**src/rtl/parity_check_arbiter.sv**
```systemverilog
// parity_check_arbiter
// Two byte sources share one even-parity check stage. A round-robin arbiter
// grants one requester at a time and returns a one-cycle response to it.
// Each requester has a saturating error counter for link-quality monitoring.
// A byte is correct when its parity bit equals the XOR of its data bits.

module parity_check_arbiter #(
   parameter int CNT_W = 8
) (
   input  logic             clk,
   input  logic             rst_n,
   input  logic             req0_valid,
   input  logic [7:0]       req0_data,
   input  logic             req0_parity,
   output logic             req0_ready,
   input  logic             req1_valid,
   input  logic [7:0]       req1_data,
   input  logic             req1_parity,
   output logic             req1_ready,
   output logic             rsp0_valid,
   output logic             rsp0_error,
   output logic             rsp1_valid,
   output logic             rsp1_error,
   output logic [CNT_W-1:0] err_cnt0,
   output logic [CNT_W-1:0] err_cnt1,
   input  logic             clr_cnt,
   output logic             busy,
   output logic             last_grant
);

   typedef enum logic [1:0] {
      IDLE  = 2'd0,
      CHECK = 2'd1,
      RESP  = 2'd2
   } state_t;

   localparam logic [CNT_W-1:0] CntOne = CNT_W'(1);
   localparam logic [CNT_W-1:0] CntMax = '1;

   state_t           state_q;
   logic             lastGrant_q;
   logic [7:0]       data_q;
   logic             parity_q;
   logic             idx_q;
   logic             err_q;
   logic             rsp0Valid_q;
   logic             rsp1Valid_q;
   logic             rsp0Error_q;
   logic             rsp1Error_q;
   logic [CNT_W-1:0] errCnt0_q;
   logic [CNT_W-1:0] errCnt1_q;

   logic             sel;
   logic             grant0;
   logic             grant1;
   logic             handshake;
   logic             checkErr;

   // Round-robin selection: a lone valid requester wins outright, otherwise
   // the requester that was not granted last time goes next.
   always_comb begin
      sel = 1'b0;
      if (req0_valid && req1_valid) begin
         sel = ~lastGrant_q;
      end else begin
         sel = req1_valid;
      end
      grant0    = (state_q == IDLE) && req0_valid && !sel;
      grant1    = (state_q == IDLE) && req1_valid && sel;
      handshake = grant0 || grant1;
      checkErr  = (^data_q) ^ parity_q;
   end

   assign req0_ready = grant0;
   assign req1_ready = grant1;
   assign rsp0_valid = rsp0Valid_q;
   assign rsp1_valid = rsp1Valid_q;
   assign rsp0_error = rsp0Error_q;
   assign rsp1_error = rsp1Error_q;
   assign err_cnt0   = errCnt0_q;
   assign err_cnt1   = errCnt1_q;
   assign busy       = (state_q != IDLE);
   assign last_grant = lastGrant_q;

   // Transaction sequencer: capture on handshake, check, then pulse the
   // response for the captured requester; reset discards anything in flight.
   always_ff @(posedge clk or negedge rst_n) begin
      if (!rst_n) begin
         state_q     <= IDLE;
         lastGrant_q <= 1'b1;
         data_q      <= 8'h00;
         parity_q    <= 1'b0;
         idx_q       <= 1'b0;
         err_q       <= 1'b0;
         rsp0Valid_q <= 1'b0;
         rsp1Valid_q <= 1'b0;
         rsp0Error_q <= 1'b0;
         rsp1Error_q <= 1'b0;
      end else begin
         rsp0Valid_q <= 1'b0;
         rsp1Valid_q <= 1'b0;
         rsp0Error_q <= 1'b0;
         rsp1Error_q <= 1'b0;
         case (state_q)
            IDLE: begin
               if (handshake) begin
                  data_q      <= sel ? req1_data : req0_data;
                  parity_q    <= sel ? req1_parity : req0_parity;
                  idx_q       <= sel;
                  lastGrant_q <= sel;
                  state_q     <= CHECK;
               end
            end
            CHECK: begin
               err_q       <= checkErr;
               rsp0Valid_q <= !idx_q;
               rsp1Valid_q <= idx_q;
               rsp0Error_q <= !idx_q && checkErr;
               rsp1Error_q <= idx_q && checkErr;
               state_q     <= RESP;
            end
            RESP: begin
               state_q <= IDLE;
            end
            default: begin
               state_q <= IDLE;
            end
         endcase
      end
   end

   // Saturating per-requester error counters; a clear wins over an increment.
   always_ff @(posedge clk or negedge rst_n) begin
      if (!rst_n) begin
         errCnt0_q <= '0;
         errCnt1_q <= '0;
      end else if (clr_cnt) begin
         errCnt0_q <= '0;
         errCnt1_q <= '0;
      end else if ((state_q == RESP) && err_q) begin
         if (!idx_q && (errCnt0_q != CntMax)) begin
            errCnt0_q <= errCnt0_q + CntOne;
         end
         if (idx_q && (errCnt1_q != CntMax)) begin
            errCnt1_q <= errCnt1_q + CntOne;
         end
      end
   end

endmodule
```
**config.mk**
```make
export PLATFORM = ihp-sg13g2
export DESIGN_NAME = parity_check_arbiter
export DESIGN_NICKNAME = d
export VERILOG_FILES = /design/src/rtl/parity_check_arbiter.sv
export SDC_FILE = /design/constraint.sdc
export NUM_CORES = 1
export LEC_CHECK = 0
export ABC_AREA = 1
export BUFFER_PORTS_ARGS = -buffer_cell sg13g2_buf_1
export CAP_MARGIN = 5
export CORE_ASPECT_RATIO = 0.75
export CORE_MARGIN = 20
export CORE_UTILIZATION = 30
export CTS_CLUSTER_SIZE = 6
export DETAILED_ROUTE_END_ITERATION = 8
export GPL_TIMING_DRIVEN = 0
export MAX_ROUTING_LAYER = Metal4
export SYNTH_ARGS = -nofsm -noshare
export SYNTH_HDL_FRONTEND = slang
export SYNTH_SLANG_ARGS = --single-unit
```
**constraint.sdc**
```tcl
create_clock -name clk -period 1 [get_ports clk]
set_input_delay 0.05 -clock clk [delete_from_list [all_inputs] [get_ports clk]]
set_output_delay 0.05 -clock clk [all_outputs]
set_load 0.03 [all_outputs]
```
==> qor.csv, run 1 <==
stage;metric;value;unit
placement;dpl cells;273;
global_routing;first-pass GRT wire length;10800;um
timing;Tmin final;1.07;ns
power;Max VDD drop;6.93;mV
timing;worst slew pin tran;0.246;ns
clock_tree;CTS tree;built;
timing;Final Setup Violations;16;
synth;Main synth FF type;dfrbpq_1;
timing;max-fanout violation count;0;
power;total design power;4740;uW
global_routing;GR Overflow Total;0;
detailed_routing;Via density;5.48;
global_routing;largest net degree at the start of global routing;9;
placement;hpwl dp;5170;um
die;# IOs;47;
synth;Mapped Cells;215;
layout;area occupied by multi-input gates;0.00145;mm^2
global_routing;initial antenna violation count;0;
die;Die Y;130;um
clock_tree;clock root cell;buf_4;
synth;synthesized area;0.00322;mm^2
timing;Slew Limit Headroom;90.2;%
setup_path;Reg2Reg Setup Slack;-0.07;ns
setup_path;worst-path fanout max;7;
synth;synthesis warning total;1;
timing;hold_ws;0.0567;ns
clock_tree;clock transition at the registers of the reported paths;0.04;ns
clock_tree;CTS H-tree lvls;3;
power;Comb power frac;33.9;%
setup_path;endpoint class of the critical path;register;
setup_path;kind of critical path;reg -> reg;
layout;Final nets;346;
timing;Final Cycle Share;107;%
synth;area share of the largest cell type after synthesis;51.7;%
placement;I/O Buffers;46;
global_routing;Tot GR Track Use;6.36;%
die;DIE AREA;0.0207;mm^2
die;Initial Utilization;31.1;%
die;Rows;23;
clock_tree;CTS Hold Buffers Added;0;
synth;sequential share of the synthesized area;51.7;%
timing;RSZ-0062 raised after global routing;true;
die;core area;0.0103;mm^2
detailed_routing;1st-iter DRT viols;97;
detailed_routing;DRC Markers;0;
synth;top post-synthesis cells by area;dfrbpq_1 52%, nand2_1 8.1%, nor2_1 6.1%;
detailed_routing;WL final;7370;um
power;leakage;0.390;uW
synth;top post-synthesis cells by count;36 x nand2_1, 34 x dfrbpq_1, 27 x nor2_1;
layout;Layout area overhead;37.2;%
detailed_routing;vias;1792;
layout;Finished Layout Cells;327;
synth;cell taking the most area after synthesis;dfrbpq_1;
synth;synth unique cells;22;
clock_tree;total clock sinks;34;
synth;count leader, synth;nand2_1;
layout;layout filler cell count;659;
power;Pwr Density;1070;mW/mm^2
clock_tree;Max Root-Sink Buffers;2;
die;width of the die;160;um
detailed_routing;antenna-violating nets left;0;
detailed_routing;Avg WL per Cell;22.5;um
synth;syn avg cell area;15.0;um^2
synth;synthesized flop and latch total;34;
detailed_routing;Pre-antenna DRT Iters;4;
setup_path;crit path launch type;register;
timing;worst setup margin;-0.0702;ns
power;Clock power frac;14.4;%
power;sequential power share;51.7;%
layout;Sequential cell area;0.00168;mm^2
timing;fmax;0.934;GHz
run_status;failing checks;negative setup slack;
power;Psw;1330;uW
die;Tap Count;0;
power;sw frac;28.1;%
global_routing;vias in the first global route;1739;
power;Internal;3410;uW
timing;Fin Clk Skew;0.00340;ns
layout;fraction of final layout cells sized beyond drive strength 1;20.8;%
clock_tree;Worst-Skew Late Latency;0.22;ns
run_status;outcome;complete, but fails checks;
timing;Final Max Tran Viols;0;
timing;final hold vios;0;
setup_path;data required time at the worst endpoint;1.11;ns
layout;diode count;0;
setup_path;Arr. time, crit path;1.18;ns
hold_path;worst hold path class;in -> reg;
clock_tree;cts bufs inserted;9;
placement;routability cong.;0.606;
synth;syn_nets;238;
run;MaxCap Viol Count;0;
==> timing repair <==
action                                  4_1_cts  5_1_grt
setup buffers                                23       21
pin swaps                                     8       16
resized for setup                            23       30
endpoints found under the setup margin       27       29
==> metrics by stage <==
stage	utilization, %	instance area [um^2]	setup TNS [ns]	worst slack [ns]
5_1_grt	42.7	4420	-2.11	-0.157
6_report	42.7	4420	-0.699	-0.0702
2_1_floorplan	-	3270	-1.11	-0.127
3_5_place_dp	35.6	3690	-5.77	-0.317
3_3_place_gp	34.8	3600	-8.16	-0.287
4_1_cts	40.1	4150	-1.06	-0.0984
==> final timing paths <==
check                        startpoint           to  cells past startpoint
max                         err_cnt1[0]  err_cnt1[5]                      7
min                        req0_data[6]    data_q[6]                      3
max reg2reg                 err_cnt1[0]  err_cnt1[5]                      7
min reg2reg                  state_q[1]   state_q[1]                      1
max in group asynchronous         rst_n    data_q[6]                      4
min in group asynchronous         rst_n  err_cnt1[5]                      2
==> metal layers <==
layer / part of all wire (%) / vias to the layer above / routed length (um) / track usage [%]
Metal1: - / 953 / - / -
Metal2: 54 / 791 / 4020 / 11.4
Metal3: 42 / 48 / 3120 / 7.31
Metal4: 3.2 / 0 / 233 / 0.130
Metal5: 0 / - / 0 / -
==> power groups by stage <==
| stage | logic, uW | clock network (uW) | registers (uW) |
|---|---|---|---|
| 4_1_cts | 1370 | 696 | 2430 |
| 3_5_place_dp | 1190 | 0 | 2450 |
| 5_1_grt | 1790 | 753 | 2470 |
| 3_3_place_gp | 1140 | 0 | 2450 |
| 2_1_floorplan | 810 | 0 | 2490 |
| 6_report | 1610 | 681 | 2450 |
==> state kept, by name, indices dropped and copies added, names as in the netlist <==
register / count
err_cnt0: 8
rsp1_valid: 1
rsp0_error: 1
rsp0_valid: 1
parity_q: 1
err_q: 1
idx_q: 1
rsp1_error: 1
err_cnt1: 8
last_grant: 1
state_q: 2
data_q: 8
==> kinds of logic (layout without fill, tap and decap cells) <==
family	after synthesis	count (layout)	share of synthesized area [%]
and+or+nand+nor	118	118	31.1
DFF	34	34	51.7
buffers and inverters	29	141	6.25
AOI/OAI and AO/OA	26	26	7.32
xor gates and xnor gates	8	8	3.60
==> cell usage in the layout (no fill, tap or decap), types with 2 or more instances in the layout <==
master / n
nor2_1: 22
nor2_2: 5
nand2_1: 21
buf_4: 11
dfrbpq_1: 25
nor3_2: 3
nand3_1: 20
nor4_2: 2
buf_8: 8
xnor2_1: 4
nand4_1: 7
o21ai_1: 9
inv_1: 24
nand2b_1: 11
a21oi_1: 16
xor2_1: 4
nand2_2: 18
dlygate4sd1_1: 2
buf_16: 2
dfrbpq_2: 9
buf_1: 85
inv_2: 5
buf_2: 4
nor3_1: 7
==> area by class of cell <==
cell class	instances	share of cell area [%]
Sequential cell	34	38.0
Clock inverter	6	0.739
Clock buffer	9	2.95
Multi-Input combinational cell	152	32.8
Buffer	6	2.95
Timing Repair Buffer	97	19.5
Inverter	23	3.04
==> worst max-delay path: stages (launching register included) <==
cell and delay (ns):
dfrbpq_2 0.19, nand3_1 0.15, nor3_2 0.13, nand4_1 0.18, nand2_2 0.13, nand2_2 0.10
nand2_2 0.05, nand2_2 0.04
Note: power is estimated with default switching activity, not from simulation.
==> run 2: changes to the inputs <==
- TNS_END_PERCENT: unset -> 20
==> run 2 against run 1 <==
  * The flow still finishes with violations (negative setup slack)
  * Via count is 0.84% lower
  * Register-to-register slack about the same
  * Routed wire length fell by 1.8%
  * Critical path depth unchanged
  * Die area unchanged
  * Core utilization shrank 1.6 points
  * Combinational power down 9%
  * Count of clock-buffer cells in the layout is the same
  * Sequential power about the same
  * Global-route usage increased by 0.33 points
  * Non-clock buffer count is 12 lower
  * Critical endpoint is now err_cnt1[2]
  * Largest power group unchanged
  * Highest routed layer unchanged
==> qor.csv, run 2 (synthesized netlist as in run 1, its figures left out) <==
stage;metric;value;unit;change
run_status;outcome;complete, but fails checks;;
run_status;failing checks;negative setup slack;;
global_routing;gr busiest metal;Metal2;;
placement;routability cong.;0.625;;+3.3%
setup_path;CP dominant cell by count;nand3_1;;
global_routing;Tot GR Track Use;6.69;%;+0.33 points
placement;dpl cells;273;;unchanged
power;leakage;0.399;uW;+2.2%
die;Die Y;130;um;unchanged
layout;Final nets;334;;-3.5%
timing;Final Cycle Share;106;%;-1.2 points
global_routing;GRT Metal4 Usage;0;%;-0.13 points
clock_tree;CTS Hold Buffers Added;0;;unchanged
global_routing;Metal3 Track Usage GR;8.08;%;+0.77 points
layout;final instance area;0.00426;mm^2;-3.7%
layout;fraction of final layout cells sized beyond drive strength 1;18.1;%;-2.7 points
power;Pwr Density;1080;mW/mm^2;+0.80%
detailed_routing;WL final;7240;um;-1.8%
detailed_routing;vias;1777;;-0.84%
timing;hold_ws;0.0528;ns;-0.00391 ns
clock_tree;CTS tree;built;;
setup_path;worst setup path startpoint;err_cnt1[0];;
clock_tree;Worst-Skew Late Latency;0.22;ns;about the same
timing;RSZ-0062 raised after global routing;true;;
detailed_routing;antenna-violating nets left;0;;unchanged
power;Max VDD drop;8.18;mV;+18%
setup_path;Crit path depth;7;;unchanged
layout;area occupied by multi-input gates;0.00142;mm^2;-2.3%
setup_path;Reg2Reg Setup Slack;-0.06;ns;about the same
placement;I/O Buffers;46;;unchanged
clock_tree;clock root cell;buf_4;;
timing;max-fanout violation count;0;;unchanged
global_routing;vias in the first global route;1767;;+1.6%
setup_path;crit path launch type;register;;
die;Rows;23;;unchanged
die;width of the die;160;um;unchanged
clock_tree;total clock sinks;34;;unchanged
layout;commonest non-fill, non-tap cell in the layout;buf_1;;
setup_path;CP Cell Sequence;nand3_1 -> nor3_2 -> nand4_1 -> nand2_2 -> buf_1 -> nand3_1 -> nand2_1;;
timing;Tmin final;1.06;ns;-0.0119 ns
die;core area;0.0103;mm^2;unchanged
setup_path;CP max-delay cell;dfrbpq_2;;
setup_path;Arr. time, crit path;1.16;ns;-0.02 ns
detailed_routing;Via density;5.64;;+2.9%
clock_tree;Max Root-Sink Buffers;2;;unchanged
timing;Fin Clk Skew;0.00553;ns;+0.00213 ns
setup_path;worst-path fanout max;7;;unchanged
layout;layout filler cell count;670;;+1.7%
placement;worst slack, placed;-0.320;ns;-0.00325 ns
layout;most frequent cells in the layout;75 x buf_1, 25 x inv_1, 25 x nor2_1, 25 x nand2_1, 25 x dfrbpq_1;;
setup_path;crit-path max cell delay;0.19;ns;about the same
die;DIE AREA;0.0207;mm^2;unchanged
setup_path;reg2reg start;err_cnt1[0];;
timing;Final Max Tran Viols;0;;unchanged
global_routing;Metal2 Usage GRT;11.6;%;+0.22 points
layout;Finished Layout Cells;315;;-3.7%
die;Initial Utilization;31.1;%;unchanged
setup_path;crit path buf inv count;1;;+1
clock_tree;cts bufs inserted;9;;unchanged
placement;hpwl dp;5270;um;+2.0%
timing;Slew Limit Headroom;90.5;%;+0.25 points
global_routing;largest net degree at the start of global routing;9;;unchanged
timing;worst setup margin;-0.0583;ns;+0.0119 ns
detailed_routing;DRC Markers;0;;unchanged
global_routing;initial antenna violation count;0;;unchanged
detailed_routing;Pre-antenna DRT Iters;4;;unchanged
setup_path;worst reg-to-reg path cell count;7;;unchanged
clock_tree;clock transition at the registers of the reported paths;0.04;ns;about the same
setup_path;worst reg2reg endpoint;err_cnt1[2];;
layout;diode count;0;;unchanged
timing;worst slew pin tran;0.239;ns;-0.00617 ns
die;# IOs;47;;unchanged
timing;fmax;0.945;GHz;+1.1%
setup_path;data required time at the worst endpoint;1.10;ns;about the same
detailed_routing;1st-iter DRT viols;95;;-2.1%
setup_path;kind of critical path;reg -> reg;;
setup_path;Crit path max-delay family;simple AND/OR/NAND/NOR gates;;
global_routing;first-pass GRT wire length;11100;um;+3.1%
detailed_routing;Avg WL per Cell;23.0;um;+2.0%
setup_path;endpoint class of the critical path;register;;
timing;Final Setup Violations;14;;-2
setup_path;worst setup path endpoint;err_cnt1[2];;
timing;final hold vios;0;;unchanged
layout;Sequential cell area;0.00168;mm^2;unchanged
global_routing;GR Overflow Total;0;;unchanged
placement;dpl cell area;0.00369;mm^2;about the same
layout;Layout area overhead;32.1;%;
hold_path;worst hold path class;in -> reg;;
clock_tree;CTS H-tree lvls;3;;unchanged
run;MaxCap Viol Count;0;;unchanged
die;Tap Count;0;;unchanged
## run 2: changes by cell type in the layout (fill, tap and decap cells not counted), moves of 2 or more
| cell | previous run | this run |
|---|---|---|
| nor2_1 | 22 | 25 |
| nor2_2 | 5 | 2 |
| buf_8 | 8 | 6 |
| nand2_2 | 18 | 14 |
| nand2_1 | 21 | 25 |
| buf_2 | 4 | 6 |
| buf_4 | 11 | 9 |
| buf_1 | 85 | 75 |
## run 2: area by class of cell
class | instances | area share [%]
multi-input combinational | 152 | 33.3
clock buffer | 9 | 3.07
buffer | 6 | 3.07
timing repair buffer | 85 | 17.1
clock inverter | 6 | 0.767
sequential | 34 | 39.5
inverter | 23 | 3.11
## run 2: metrics by stage
stage / setup TNS (ns) / power, uW / utilization (%)
finish: -0.316 / 4600 / 41.1
global route: -1.70 / 4870 / 41.1
CTS: -0.495 / 4540 / 40.4
detailed placement: -5.91 / 3660 / 35.6
global placement: -9.58 / 3590 / 34.8
floorplan: -1.28 / 3300 / -
## run 2: power breakdown
part | total (uW) | switching, uW | internal, uW
sequential | 2450 | 133 | 2310
clock | 687 | 339 | 347
combinational | 1470 | 819 | 650
## run 2: worst min-delay path, cell delays in order
cell and delay, ns:
buf_1 0.05, o21ai_1 0.09, a21oi_1 0.05
## run 2: worst min-delay path by stage
stage,startpoint,to,slack [ns],cells past startpoint
after global placement,state_q[1],state_q[1],0.27,1
after CTS,req0_data[2],data_q[2],0.04,3
final,req0_data[6],data_q[6],0.05,3
after detailed placement,state_q[1],state_q[1],0.27,1
after global routing,req0_data[6],data_q[6],0.04,3
after floorplan,rst_n,data_q[0],0.15,0
## run 2: per-layer routing
layer	vias up	routed length, um
Metal5	-	0
Metal4	0	157
Metal3	41	3240
Metal2	806	3840
Metal1	930	-
## run 2: repair_timing
action                                  in CTS  in global routing
pin swaps                                   14                  9
cloned                                       0                  0
resized for setup                           25                 13
setup buffers                               24                  3
endpoints found under the setup margin      27                 29
==> run 3: changes to the inputs <==
- BUFFER_PORTS_ARGS: -buffer_cell sg13g2_buf_1 -> -buffer_cell sg13g2_buf_2
==> run 3 against run 2 <==
  * The flow still finishes with violations (negative setup slack)
  * Combinational power about the same
  * Routed wire length fell by 0.11%
  * Via count down 1.3%
  * Critical path type unchanged
  * Largest power group unchanged
==> qor.csv, run 3 (synthesized netlist as in run 1, its figures left out) <==
stage;metric;value;unit;change
run_status;outcome;complete, but fails checks;;
run_status;failing checks;negative setup slack;;
clock_tree;CTS tree;built;;
layout;Layout area overhead;34.9;%;
layout;Final nets;332;;-0.60%
placement;hpwl dp;5210;um;-1.2%
setup_path;CP Cell Sequence;nand3_1 -> nor3_2 -> nand4_1 -> nand2_2 -> buf_1 -> nand3_1 -> nand2_1;;
timing;Tmin final;1.11;ns;+0.0469 ns
detailed_routing;Metal4 WL;243;um;+55%
global_routing;first-pass GRT wire length;11200;um;+0.84%
layout;Util after Layout;42.0;%;+0.86 points
timing;fmax;0.905;GHz;-4.2%
power;Pwr Density;1060;mW/mm^2;-1.6%
die;Die Y;130;um;unchanged
detailed_routing;Via density;5.60;;-0.66%
timing;worst slew pin tran;0.247;ns;+0.00784 ns
setup_path;data required time at the worst endpoint;1.11;ns;about the same
timing;Final Max Tran Viols;0;;unchanged
die;width of the die;160;um;unchanged
die;Tap Count;0;;unchanged
power;Max VDD drop;15.4;mV;+88%
clock_tree;total clock sinks;34;;unchanged
clock_tree;clock transition at the registers of the reported paths;0.04;ns;about the same
timing;Slew Limit Headroom;90.1;%;-0.31 points
global_routing;initial antenna violation count;0;;unchanged
detailed_routing;DRC Markers;0;;unchanged
setup_path;crit path launch type;register;;
timing;max-fanout violation count;0;;unchanged
setup_path;endpoint class of the critical path;register;;
timing;final hold vios;0;;unchanged
global_routing;largest net degree at the start of global routing;9;;unchanged
clock_tree;clock root cell;buf_4;;
detailed_routing;WL final;7230;um;-0.11%
clock_tree;cts bufs inserted;9;;unchanged
layout;area occupied by multi-input gates;0.00144;mm^2;+1.4%
setup_path;worst-path fanout max;5;;-2
setup_path;crit path buf inv count;1;;unchanged
layout;layout filler cell count;645;;-3.7%
layout;Finished Layout Cells;313;;-0.63%
detailed_routing;Metal3 WL;3240;um;about the same
detailed_routing;antenna-violating nets left;0;;unchanged
layout;fraction of final layout cells sized beyond drive strength 1;33.5;%;+15 points
setup_path;CP dominant cell by count;nand3_1;;
timing;Final Setup Violations;14;;unchanged
power;total design power;4620;uW;+0.43%
layout;Sequential cell area;0.00168;mm^2;unchanged
die;Initial Utilization;31.1;%;unchanged
placement;I/O Buffers;46;;unchanged
placement;dpl cells;273;;unchanged
setup_path;CP max-delay cell;nand4_1;;
timing;RSZ-0062 raised after global routing;true;;
detailed_routing;1st-iter DRT viols;64;;-33%
die;Rows;23;;unchanged
placement;routability cong.;0.624;;-0.18%
global_routing;Tot GR Track Use;6.78;%;+0.086 points
setup_path;crit-path max cell delay;0.21;ns;+0.02 ns
layout;commonest non-fill, non-tap cell in the layout;buf_2;;
clock_tree;Worst-Skew Late Latency;0.23;ns;about the same
clock_tree;CTS H-tree lvls;3;;unchanged
die;core area;0.0103;mm^2;unchanged
power;leakage;0.399;uW;+0.15%
layout;most frequent cells in the layout;49 x buf_2, 30 x buf_1, 26 x nand2_1;;
global_routing;vias in the first global route;1762;;-0.28%
hold_path;worst hold path class;in -> reg;;
clock_tree;Max Root-Sink Buffers;2;;unchanged
run;MaxCap Viol Count;0;;unchanged
setup_path;Arr. time, crit path;1.22;ns;+0.06 ns
detailed_routing;DRT Metal2 WL;3740;um;-2.5%
die;# IOs;47;;unchanged
global_routing;GR Overflow Total;0;;unchanged
detailed_routing;Avg WL per Cell;23.1;um;+0.53%
clock_tree;CTS Hold Buffers Added;0;;unchanged
layout;diode count;0;;unchanged
setup_path;kind of critical path;reg -> reg;;
timing;Fin Clk Skew;0.00577;ns;+0.000235 ns
timing;Final Cycle Share;111;%;+4.7 points
detailed_routing;vias;1754;;-1.3%
timing;worst setup margin;-0.105;ns;-0.0469 ns
setup_path;Crit path max-delay family;simple AND/OR/NAND/NOR gates;;
detailed_routing;Pre-antenna DRT Iters;4;;unchanged
die;DIE AREA;0.0207;mm^2;unchanged
run 3: report_power, final:
| group | switching [uW] | internal (uW) |
|---|---|---|
| clock | 341 | 347 |
| sequential | 137 | 2310 |
| combinational | 800 | 682 |
run 3: stage by stage:
step	setup TNS [ns]	area (um^2)	hold WS, ns	setup WS (ns)
3_3_place_gp	-3.47	3680	0.273	-0.287
5_1_grt	-2.18	4350	0.0400	-0.181
6_report	-0.989	4350	0.0547	-0.105
3_5_place_dp	-6.02	3770	0.275	-0.332
4_1_cts	-0.774	4210	0.0388	-0.0773
2_1_floorplan	-1.28	3260	0.147	-0.127
run 3: path summary, 6_finish.rpt:
check / startpoint / endpoint / slack (ns) / depth (start not counted)
worst max register to register: err_cnt0[0] / err_cnt0[4] / -0.11 / 7
max in group asynchronous: rst_n / data_q[4] / 0.26 / 4
min in group asynchronous: rst_n / err_cnt1[6] / 0.17 / 2
worst min register to register: err_q / err_q / 0.30 / 2
worst max-delay path: err_cnt0[0] / err_cnt0[4] / -0.11 / 7
worst min-delay path: req0_parity / parity_q / 0.05 / 3
run 3: timing repair:
action | 4_1_cts | 5_1_grt
gates resized for setup | 23 | 20
setup endpoints to repair | 26 | 29
setup buffers | 23 | 3
pin swaps | 11 | 12
run 3: area by class of cell:
class                           instances  area share (%)
Timing Repair Buffer                   83            18.2
Inverter                               23            3.17
Buffer                                  6            3.01
Clock buffer                            9            3.01
Clock inverter                          6           0.752
Sequential cell                        34            38.7
Multi-Input combinational cell        152            33.1
run 3: metal layers:
layer,part of all wire (%),vias up,GRT usage [%]
Metal4,3.4,0,0
Metal3,45,53,7.94
Metal2,52,779,12.0
Metal5,0,-,-
Metal1,-,922,-
run 3: worst register-to-register path: stages (launching register included):
cell	delay (ns)
dfrbpq_2	0.19
nand3_1	0.13
nor3_2	0.12
nand4_1	0.21
nand2_2	0.11
buf_1	0.11
nand3_1	0.07
nand2_1	0.05
